## src/rtl/cfg_reg_loader.sv

```systemverilog
// Purpose : writes an enabled shadow table into the config register bank, reads each entry back to verify it, and retries or flags mismatches.
// Latency : an enabled entry takes 4+READ_LAT cycles and each retry adds 2+READ_LAT; a disabled entry takes 2 cycles; DONE adds 1.
// Backpressure : none; the bank is assumed ready every cycle. Host table writes and start are ignored while busy.
// Ports   : clk/reset (async active-low); tbl_we/tbl_addr/tbl_data/tbl_en load the table in IDLE;
//           start/busy/done control a pass; error/err_addr/err_count report verify failures;
//           reg_write/reg_addr/reg_wdata/reg_rdata form the register bank port.
module cfg_reg_loader #(
  parameter int DATA_W    = 16,
  parameter int ADDR_W    = 3,
  parameter int NUM_REGS  = 8,
  parameter int READ_LAT  = 1,
  parameter int MAX_RETRY = 2
) (
  input  logic              clk,
  input  logic              reset,
  input  logic              tbl_we,
  input  logic [ADDR_W-1:0] tbl_addr,
  input  logic [DATA_W-1:0] tbl_data,
  input  logic              tbl_en,
  input  logic              start,
  output logic              busy,
  output logic              done,
  output logic              error,
  output logic [ADDR_W-1:0] err_addr,
  output logic [3:0]        err_count,
  output logic              reg_write,
  output logic [ADDR_W-1:0] reg_addr,
  output logic [DATA_W-1:0] reg_wdata,
  input  logic [DATA_W-1:0] reg_rdata
);

  localparam int LAT_W   = (READ_LAT > 1) ? $clog2(READ_LAT) : 1;
  localparam int RETRY_W = $clog2(MAX_RETRY + 2);

  typedef enum logic [2:0] {
    S_IDLE, S_SCAN, S_WRITE, S_READ, S_CHECK, S_NEXT, S_DONE
  } state_t;

  state_t              r_state, w_next;
  logic [DATA_W-1:0]   r_tbl [NUM_REGS];
  logic [NUM_REGS-1:0] r_en;
  logic [ADDR_W-1:0]   r_idx;
  logic [RETRY_W-1:0]  r_retry;
  logic [LAT_W-1:0]    r_lat;
  logic                r_error;
  logic [ADDR_W-1:0]   r_err_addr;
  logic [3:0]          r_err_count;
  logic [ADDR_W-1:0]   r_reg_addr;
  logic [DATA_W-1:0]   r_reg_wdata;

  logic w_last, w_lat_end, w_mismatch, w_retry_ok, w_tbl_wr;

  assign w_last     = (r_idx == ADDR_W'(NUM_REGS - 1));
  assign w_lat_end  = (r_lat == LAT_W'(READ_LAT - 1));
  assign w_mismatch = (reg_rdata != r_tbl[r_idx]);
  assign w_retry_ok = (r_retry < RETRY_W'(MAX_RETRY));
  // Table is only writable while idle so a pass always sees a stable table.
  assign w_tbl_wr   = (r_state == S_IDLE) && tbl_we && (32'(tbl_addr) < NUM_REGS);

  assign error     = r_error;
  assign err_addr  = r_err_addr;
  assign err_count = r_err_count;
  assign reg_addr  = r_reg_addr;
  assign reg_wdata = r_reg_wdata;

  always_ff @(posedge clk or negedge reset) begin
    if (!reset) r_state <= S_IDLE;
    else        r_state <= w_next;
  end

  always_comb begin
    w_next    = r_state;
    busy      = 1'b1;
    done      = 1'b0;
    reg_write = 1'b0;
    case (r_state)
      S_IDLE: begin
        busy = 1'b0;
        if (start) w_next = S_SCAN;
      end
      S_SCAN:  w_next = r_en[r_idx] ? S_WRITE : S_NEXT;
      S_WRITE: begin
        reg_write = 1'b1;
        w_next    = S_READ;
      end
      S_READ:  if (w_lat_end) w_next = S_CHECK;
      S_CHECK: w_next = (w_mismatch && w_retry_ok) ? S_WRITE : S_NEXT;
      S_NEXT:  w_next = w_last ? S_DONE : S_SCAN;
      S_DONE: begin
        done   = 1'b1;
        w_next = S_IDLE;
      end
      default: w_next = S_IDLE;
    endcase
  end

  always_ff @(posedge clk or negedge reset) begin
    if (!reset) begin
      r_en <= '0;
      for (int i = 0; i < NUM_REGS; i++) r_tbl[i] <= '0;
    end else if (w_tbl_wr) begin
      r_tbl[tbl_addr] <= tbl_data;
      r_en[tbl_addr]  <= tbl_en;
    end
  end

  always_ff @(posedge clk or negedge reset) begin
    if (!reset) begin
      r_idx       <= '0;
      r_retry     <= '0;
      r_lat       <= '0;
      r_error     <= 1'b0;
      r_err_addr  <= '0;
      r_err_count <= '0;
      r_reg_addr  <= '0;
      r_reg_wdata <= '0;
    end else begin
      case (r_state)
        S_IDLE: begin
          if (start) begin
            r_idx       <= '0;
            r_retry     <= '0;
            r_error     <= 1'b0;
            r_err_addr  <= '0;
            r_err_count <= '0;
          end
        end
        S_SCAN: begin
          // Bank port is loaded on entry to WRITE and then held through READ
          // and any retries of the same entry.
          if (r_en[r_idx]) begin
            r_reg_addr  <= r_idx;
            r_reg_wdata <= r_tbl[r_idx];
          end
        end
        S_WRITE: r_lat <= '0;
        S_READ:  r_lat <= r_lat + LAT_W'(1);
        S_CHECK: begin
          if (w_mismatch) begin
            if (w_retry_ok) begin
              r_retry <= r_retry + RETRY_W'(1);
            end else begin
              r_error    <= 1'b1;
              r_err_addr <= r_idx;
              if (r_err_count != 4'hF) r_err_count <= r_err_count + 4'd1;
            end
          end
        end
        S_NEXT: begin
          r_retry <= '0;
          if (!w_last) r_idx <= r_idx + ADDR_W'(1);
        end
        default: ;
      endcase
    end
  end

endmodule

```

## config.mk

```make
export PLATFORM = asap7
export DESIGN_NAME = cfg_reg_loader
export DESIGN_NICKNAME = d
export VERILOG_FILES = /design/src/rtl/cfg_reg_loader.sv
export SDC_FILE = /design/constraint.sdc
export NUM_CORES = 1
export LEC_CHECK = 0
export BUFFER_PORTS_ARGS = -buffer_cell BUFx2_ASAP7_75t_R
export CAP_MARGIN = 20
export CORE_ASPECT_RATIO = 2
export CORE_MARGIN = 1.5
export CORE_UTILIZATION = 55
export CORNER = WC
export CTS_BUF_LIST = BUFx4_ASAP7_75t_R BUFx8_ASAP7_75t_R BUFx16f_ASAP7_75t_R
export DETAILED_ROUTE_END_ITERATION = 6
export PLACE_DENSITY = 0.78
export SYNTH_ARGS = -nofsm -noshare
export SYNTH_HDL_FRONTEND = slang
export SYNTH_SLANG_ARGS = --single-unit
```

## constraint.sdc

```tcl
# times in ps, capacitances in fF
create_clock -name clk -period 530 [get_ports clk]
set_input_delay 106 -clock clk [delete_from_list [all_inputs] [get_ports clk]]
set_output_delay 106 -clock clk [all_outputs]
set_load 2 [all_outputs]
```

* Yosys cells after proc, flatten, opt, wreduce, memory -nomap -nowiden
Index checks and enable logic that the tools add are counted.
Storage, ports and cells: bits in registers 172, input port bits 40, word-level logic and storage cells 102
Cells by class: add/subtract/negate cells 4, magnitude comparators 7, equal/unequal tests 16, mux-type cells 40, bitwise logic cells 2, reductions and logical operators 15
Operator list (count):
- 128-bit bitwise mux | 1
- 16-bit binary-select mux with 3-bit select | 1
- 16-bit demux with 3-bit select | 1
- 16-bit two-way mux | 3
- 3-bit two-way mux | 9
- 3-bit one-hot mux with 6 select lines | 1
- 4-bit two-way mux | 4
- 16-bit inequality test | 1
- 2-bit inequality test (second input constant) | 7
- 3-bit equality test (second input constant) | 4
- 3-bit one-hot mux with 2 select lines | 2
- 8-bit bitwise mux | 1
- 4-bit >= comparator (second input constant) | 2
- 3-bit by 4-bit less-than comparator with 1-bit output (second input constant) | 2
- 1-bit two-way mux | 8
- 3-bit NOT with 4-bit output | 2
- 4-bit one-hot mux with 2 select lines | 1
- 4-bit AND reduction | 2
- 3-bit by 2-bit equality test with 1-bit output (second input constant) | 2
- 2-bit two-way mux | 3
- 2-bit one-hot mux with 3 select lines | 1
- 2-bit nonzero test | 3
- 5-bit AND reduction | 1
- 4-bit by 1-bit adder with 4-bit output (second input constant) | 1
- 16 further kinds | 21

* Logic depth before layout (Yosys ltp)
Gate-level depths: netlist (run 1).
word-level depth 8, gate-level depth with buffers 12, gate-level depth less buffers 9

* Worst setup path after synthesis (run 1)
No wires, ideal clock.
path type register -> register, start point register r_idx[0], end point register r_err_count[1], in the netlist err_count[1], library setup time 39.8 ps, data arrival time 560.8 ps, path slack -70.6 ps, stages on the path, launching flop included 12, path through DFFASRHQNx1 -> BUFx12f -> INVx8 -> BUFx12f -> NAND2x1 -> AO33x2 -> AO221x2 -> XNOR2x2 -> AND4x1 -> AND5x2 -> NOR2x2 -> AOI22x1
Between the ends: longest elaborated chain between the ends 7
Ends and longest elaborated chain:
- start, declared | line 42 | logic [ADDR_W-1:0] r_idx;
- start signal, assigned | line 151 | if (!w_last) r_idx <= r_idx + ADDR_W'(1);
- 3-bit NOT with 4-bit output (not written as such) | line 55 | assign w_mismatch = (reg_rdata != r_tbl[r_idx]);
- 16-bit binary-select mux with 3-bit select | line 55
- 16-bit two-way mux (not written as such) (2 in a row) | line 55
- 16-bit inequality test | line 55
- 2-bit inequality test (no line)
- 5-bit AND reduction (no line)
- end signal, assigned | line 145 | if (r_err_count != 4'hF) r_err_count <= r_err_count + 4'd1;
- end, declared | line 47 | logic [3:0] r_err_count;
Every way passes these cells. The select of a mux whose other input is x is not followed. A chain may end at the register's enable or synchronous reset.

* Worst setup path after layout (run 1)
Ends and elaborated chain as after synthesis.

==> metrics, run 1 <==
worst vdd rail ir drop 0.00733 V; Die Wd roughly 14 µm; Nets 1217; worst min path class in2async; Remaining DRCs 0; Die Ht 25.0 µm; MaxCap Viol Count 0; Port Buffers between 60 and 70; CTS clock-pin slew for the worst setup and hold paths about 19 ps; fin crit period 634 ps; WL/cell roughly 2.2 µm; Final Hold Viols 0; Post-Synthesis Cells roughly 900; worst setup path class reg2reg; GR Util All Layers about a tenth; commonest non-fill, non-tap cells in the layout 172 x DFFASRHQNx1, 172 x TIEHIx1, 118 x AO21x1; share of cells above drive strength 1 around 28%; Crit Path Max Fanout 13; leakage around 1500 nW; 1st-pass router iterations 4; CTS root buf BUFx8; synth warn 1; final setup margin -104 ps; Slew headroom 47.8%; synth top area cells DFFASRHQNx1 49%, AO21x1 7.8%, NAND2x1 7.4%; critical path launch point type register; Inserted Diodes 0; Clock Skews between 10 and 15 ps; Finished Core Util roughly two thirds; Pins Over Slew Limit 0; HPWL Detailed between 1500 and 2000 µm; crit share post-route 120%; Seq/Total Area, Yosys roughly half; Mapped Avg Cell Area between 0.1 and 0.15 µm²; outcome finished, violations left; first-pass GRT wire length 4430 µm; Critical Path RT roughly 610 ps; core area around 240 µm²; worst-path cell chain BUFx10 -> INVx11 -> NAND2x1 -> OA211x2 -> OR4x1 -> XNOR2x1 -> AND4x1 -> AND5x2 -> BUFx2 -> OR3x1 -> AOI22x1; Ports 70; TNS Setup -1182 ps; fmax roughly 1600 MHz; CTS Buffer Depth 2; Vias about 9200; vias in the first global route between 8000 and 9000; RSZ-0062 raised after global routing true; Layout area overhead 20.0%; Detailed Route WL 2970 µm; via/cell ratio a little under 7; WP data arrival slightly above 700 ps; number of setup violations in the final report 16; CTS tree built; post-synth top area share about half; later-pin clock latency in the skew report roughly 120 ps; row cnt 80; Routed Antenna Nets 0; detailed router's first-iteration violation count 188; slowest stage delay, CP around 110 ps; final RePlAce weighted congestion ~0.55; total grt overflow 0; CTS Buf Count 17; failing checks setup timing; Slew @ Worst Pin 167 ps; area of the die between 300 and 400 µm²; H-tree levels 4; slowest stage cell, crit path DFFASRHQNx1; Overall Power 1.76 mW; synthesized area approximately 130 µm²; Unique masters post-synth 37; Worst Setup End Kind register; starting density of the core a little under three fifths; clk sinks about 170; PD cells around 11000 nW/µm²; Yosys reg bits 172; largest net degree at the start of global routing 76; top cell type by total area after synthesis DFFASRHQNx1
[layout make-up]
| class | instances | area, µm² |
|---|---|---|
| Sequential cell | 172 | 65.2 |
| Clock buffer | 20 | 5.76 |
| Tap cell | 160 | 4.67 |
| Timing Repair inverter | 3 | 0.525 |
| Inverter | 76 | 3.82 |
| Timing Repair Buffer | 144 | 12.7 |
| Multi-Input combinational cell | 591 | 58.1 |
| Fill cell | 1228 | 77.3 |
| Clock inverter | 12 | 1.09 |
| Tie cell | 172 | 7.52 |
[cell families (layout without fill, tap and decap cells)]
kind of cell	count (synthesis)	count (layout)	synth area share, %
AND/OR/NAND/NOR	316	318	21.4
AO/OA/AOI/OAI	256	256	19.8
flip-flops	172	172	49.1
buffers and inverters	136	255	7.44
XOR/XNOR	17	17	2.20
other	1	172	0.0329
[report_power, final]
part | switching [mW] | internal (mW) | leakage (nW)
sequential | 0.108 | 0.517 | 458
clock | 0.128 | 0.191 | 143
combinational | 0.377 | 0.442 | 949
total | 0.613 | 1.15 | 1550
[worst max-delay path: cells and delay by family, from the launching register on]
family                 cells  cell delay, ps
AO/OA/AOI/OAI              2              79
XOR/XNOR                   1              43
buffers and inverters      3             128
flip-flops                 1             107
AND/OR/NAND/NOR            5             228
[Yosys cell counts, drive strengths merged]
| master | count |
|---|---|
| OR4 | 12 |
| NAND2 | 112 |
| OR3 | 18 |
| AO33 | 8 |
| NOR2 | 110 |
| AND2 | 19 |
| AOI21 | 3 |
| AO21 | 120 |
| TIEHI | 1 |
| INV | 76 |
| AND3 | 11 |
| AND4 | 6 |
| OA211 | 37 |
| AND5 | 1 |
| OAI22 | 4 |
| OR2 | 27 |
| AO221 | 8 |
| AOI22 | 2 |
| OA21 | 49 |
| AO32 | 2 |
| OAI21 | 23 |
| BUF | 60 |
| DFFASRHQN | 172 |
| XNOR2 | 17 |
[layer usage]
layer / routed length (µm) / vias to the layer above / track usage [%] / part of all wire (%)
M1: - / 3349 / - / -
M2: 898 / 5148 / 19.9 / 30
M5: 111 / 0 / 3.34 / 3.7
M3: 1670 / 612 / 22.9 / 56
M4: 293 / 74 / 2.71 / 9.9
M7: 0 / - / 0 / 0
M6: 0 / 0 / 0 / 0
[state kept, by name, indices dropped and copies added, names as in the netlist]
name	count
err_count	4
r_idx	3
error	1
r_en	8
r_lat	1
reg_addr	3
r_state	3
r_retry	2
r_tbl	128
err_addr	3
reg_wdata	16
[final timing paths]
check	startpoint	end	slack [ps]	cells after the start
setup / recovery	r_idx[0]	err_count[1]	-104	11
hold / removal	reset	reg_addr[2]	11	1
setup reg to reg	r_idx[0]	err_count[1]	-104	11
hold reg to reg	err_addr[0]	err_addr[0]	81	1
max in group asynchronous	reset	r_tbl[2]	342	2
min in group clk	tbl_data[13]	r_tbl[77]	35	2
[per-stage QoR]
stage	instances	hold slack (ps)	area (µm²)	setup slack, ps
2_1_floorplan	1069	77.8	141	-59.5
3_3_place_gp	1299	81.5	149	-94.3
3_5_place_dp	1299	82.5	149	-99.8
4_1_cts	1338	14.0	158	-85.1
5_1_grt	1350	11.3	159	-105
6_report	1350	10.8	159	-104
[timing repair]
action / in CTS / in global routing
hold buffers: 0 / 0
gates resized for setup: 19 / 22
gates cloned: 2 / 6
pin swaps: 9 / 8
setup buffers: 5 / 6
setup endpoints to repair: 32 / 32
(Power assumes the default switching activity.)
==> run 2: changes to the inputs <==
--- a/config.mk
+++ b/config.mk
@@ -5,15 +5,16 @@
 export SDC_FILE = /design/constraint.sdc
 export NUM_CORES = 1
 export LEC_CHECK = 0
+export ABC_AREA = 1
 export BUFFER_PORTS_ARGS = -buffer_cell BUFx2_ASAP7_75t_R
 export CAP_MARGIN = 20
 export CORE_ASPECT_RATIO = 2
 export CORE_MARGIN = 1.5
-export CORE_UTILIZATION = 55
+export CORE_UTILIZATION = 56
 export CORNER = WC
 export CTS_BUF_LIST = BUFx4_ASAP7_75t_R BUFx8_ASAP7_75t_R BUFx16f_ASAP7_75t_R
 export DETAILED_ROUTE_END_ITERATION = 6
-export PLACE_DENSITY = 0.78
+export PLACE_DENSITY = 0.79
 export SYNTH_ARGS = -nofsm -noshare
 export SYNTH_HDL_FRONTEND = slang
 export SYNTH_SLANG_ARGS = --single-unit
==> run 2 against run 1 <==
The flow still finishes with violations (setup timing). Count of clock-buffer cells in the layout decreased by 1. Non-clock buffer count increased by 54. Via count increased by 23%. Utilization increased by 0.35 points. Area after synthesis increased by 21%. Register-to-register slack improved by 22 ps. Routed wire length increased by 14%. Clock skew decreased by 2.5 ps. Fmax increased by 3.6%. Power increased by 24%. Highest routed layer unchanged.
==> metrics, run 2 <==
outcome finished, violations left; failing checks setup timing; clk sinks 172 (unchanged); commonest non-fill, non-tap cells in the layout 254 x NOR2x1, 172 x DFFASRHQNx1, 172 x TIEHIx1; total grt overflow 0 (unchanged); share of cells above drive strength 1 19.9% (-8.6 points); Unique masters post-synth 29 (-22%); synth top area cells DFFASRHQNx1 41%, NOR2x1 14%, OAI21x1 12%; RSZ-0062 raised after global routing true; later-pin clock latency in the skew report 115 ps (-3 ps); CTS clock-pin slew for the worst setup and hold paths 21 ps (+2 ps); crit share post-route 115% (-4.2 points); CTS Buffer Depth 2 (unchanged); Remaining DRCs 0 (unchanged); Port Buffers 69 (unchanged); fmax 1630 MHz (+3.6%); reg2reg setup slack -82 ps (+22 ps); area of the die 403 µm² (+15%); CTS tree built; Layout area overhead 19.6%; Slew headroom 37.2% (-11 points); synth warn 1 (unchanged); via/cell ratio 6.55 (-3.8%); Overall Power 2.19 mW (+24%); multi-input logic area 81.2 µm² (+40%); Final Hold Viols 0 (unchanged); Post-Synthesis Cells 1225 (+36%); worst vdd rail ir drop 0.00386 V (-47%); Slew @ Worst Pin 201 ps (+34.0 ps); Crit Path Max Fanout 7 (-6); Die Wd 15.0 µm (+7.0%); Detailed Route WL 3390 µm (+14%); worst setup path class reg2reg; register area 65.2 µm² (unchanged); dominant synthesized flop cell DFFASRHQNx1; worst min path class in2async; Die Ht 26.9 µm (+7.8%); number of setup violations in the final report 31 (+15); top cells by count, synth 255 x NOR2x1, 172 x DFFASRHQNx1, 160 x OAI21x1; Vias 11300 (+23%); HPWL Detailed 2340 µm (+18%); row cnt 88 (+10%); synthesized area 160 µm² (+21%); top cell type by total area after synthesis DFFASRHQNx1; largest register by flop count r_tbl; WL/cell 1.96 µm (-11%); first-pass GRT wire length 5450 µm (+23%); Mapped Avg Cell Area 0.131 µm² (-11%); WP data arrival 690 ps (-19 ps); PD cells 11400 nW/µm² (+3.3%); most common cell in the synthesized netlist NOR2x1; Routed Antenna Nets 0 (unchanged); TNS Setup -1055 ps (+127 ps); fin crit period 612 ps (-22.3 ps); Critical Path RT 608 ps (+3 ps); critical path launch point type register; 1st-pass router iterations 4 (unchanged); Seq/Total Area, Yosys 40.6% (-8.5 points); MaxCap Viol Count 0 (unchanged); Fillers 1457 (+19%); H-tree levels 4 (unchanged); largest net degree at the start of global routing 79 (+3.9%); CTS Buf Count 17 (unchanged); detailed router's first-iteration violation count 264 (+40%); Ports 70 (unchanged); Largest register FFs 128 (unchanged); Nets 1578 (+30%); post-synth top area share 40.6% (-8.5 points); R2R Path Start r_idx[0]; R2R depth 17 (+6); starting density of the core 56.6% (+0.49 points); r2r endpoint err_count[1]; GR Util All Layers 10.4% (+0.38 points); Post-synth ARST share 100% (unchanged); vias in the first global route 10700 (+27%); final RePlAce weighted congestion 0.559 (+1.8%); Worst Setup End Kind register; Pins Over Slew Limit 0 (unchanged); leakage 1860 nW (+20%); CTS root buf BUFx8; final setup margin -81.7 ps (+22.3 ps); Inserted Diodes 0 (unchanged); Yosys reg bits 172 (unchanged); Clock Skews 9.12 ps (-2.54 ps); most common cell after layout, fill and taps aside NOR2x1; core area 284 µm² (+20%)
[run 2: how the worst max path moves through the flow]
stage	from	to	slack, ps	cells after the start
6_report	r_idx[0]	err_count[1]	-82	17
5_1_grt	r_idx[0]	err_count[1]	-102	16
2_1_floorplan	r_idx[0]	err_count[0]	-31	16
4_1_cts	r_idx[0]	err_addr[0]	-76	17
3_5_place_dp	r_idx[0]	err_addr[0]	-102	17
3_3_place_gp	r_idx[0]	err_addr[0]	-91	17
[run 2: worst max-delay path, cell delays in order (launching register included)]
cell         delay, ps
DFFASRHQNx1         93
BUFx6f              50
INVx8               23
BUFx12f             33
BUFx12f             28
AND2x2              32
OAI21x1             20
NOR2x1              23
OAI21x1             27
AND2x2              36
NAND2x1             15
NOR2x1              18
NAND2x1             21
NOR2x1              26
AOI21x1             29
NAND2x2             43
OAI21x1             30
NAND2x2             19
[run 2: cell families (layout without fill, tap and decap cells)]
logic type             count (synthesis)  in the layout  share of synthesized area, %
AO/OA/AOI/OAI                        404            404                          26.5
AND/OR/NAND/NOR                      431            431                          23.9
flip-flops                           172            172                          40.6
other                                  1            172                        0.0273
buffers and inverters                217            371                          8.96
[run 2: power breakdown]
group          leakage (nW)  total (mW)  internal [mW]  switching (mW)
logic                  1280        1.22          0.569           0.648
registers               443       0.660          0.526           0.133
clock network           140       0.315          0.186           0.129
[run 2: final cells by class]
type | instances | area share (%)
Clock buffer | 19 | 2.91
Timing Repair inverter | 2 | 0.137
Tap cell | 176 | 2.67
Clock inverter | 12 | 0.684
Sequential cell | 172 | 34.0
Multi-Input combinational cell | 835 | 42.3
Inverter | 140 | 3.27
Tie cell | 172 | 3.92
Timing Repair Buffer | 198 | 10.2
[run 2: metrics by stage]
stage | setup slack, ps | util, % | instance area, µm² | cells | hold slack [ps]
after detailed placement | -102 | 63.9 | 181 | 1676 | 88.3
after CTS | -76.0 | 67.5 | 191 | 1723 | 12.6
after global routing | -102 | 67.7 | 192 | 1726 | 7.06
after floorplan | -30.5 | - | 169 | 1396 | 77.8
final | -81.7 | 67.7 | 192 | 1726 | 6.22
after global placement | -90.8 | 63.9 | 181 | 1676 | 83.4
[run 2: layer usage]
layer	vias up	routed length [µm]	global-route usage (%)
M7	-	0	0
M6	0	0	0
M5	0	59	2.26
M4	43	310	1.67
M3	627	1910	24.4
M2	6263	1110	21.8
M1	4364	-	-
[run 2: what timing repair did]
item,CTS,global route
setup buffers,7,4
setup endpoints to repair,32,32
gates resized for setup,39,9
hold buffers,0,0
gates cloned,9,0
pin swaps,10,6
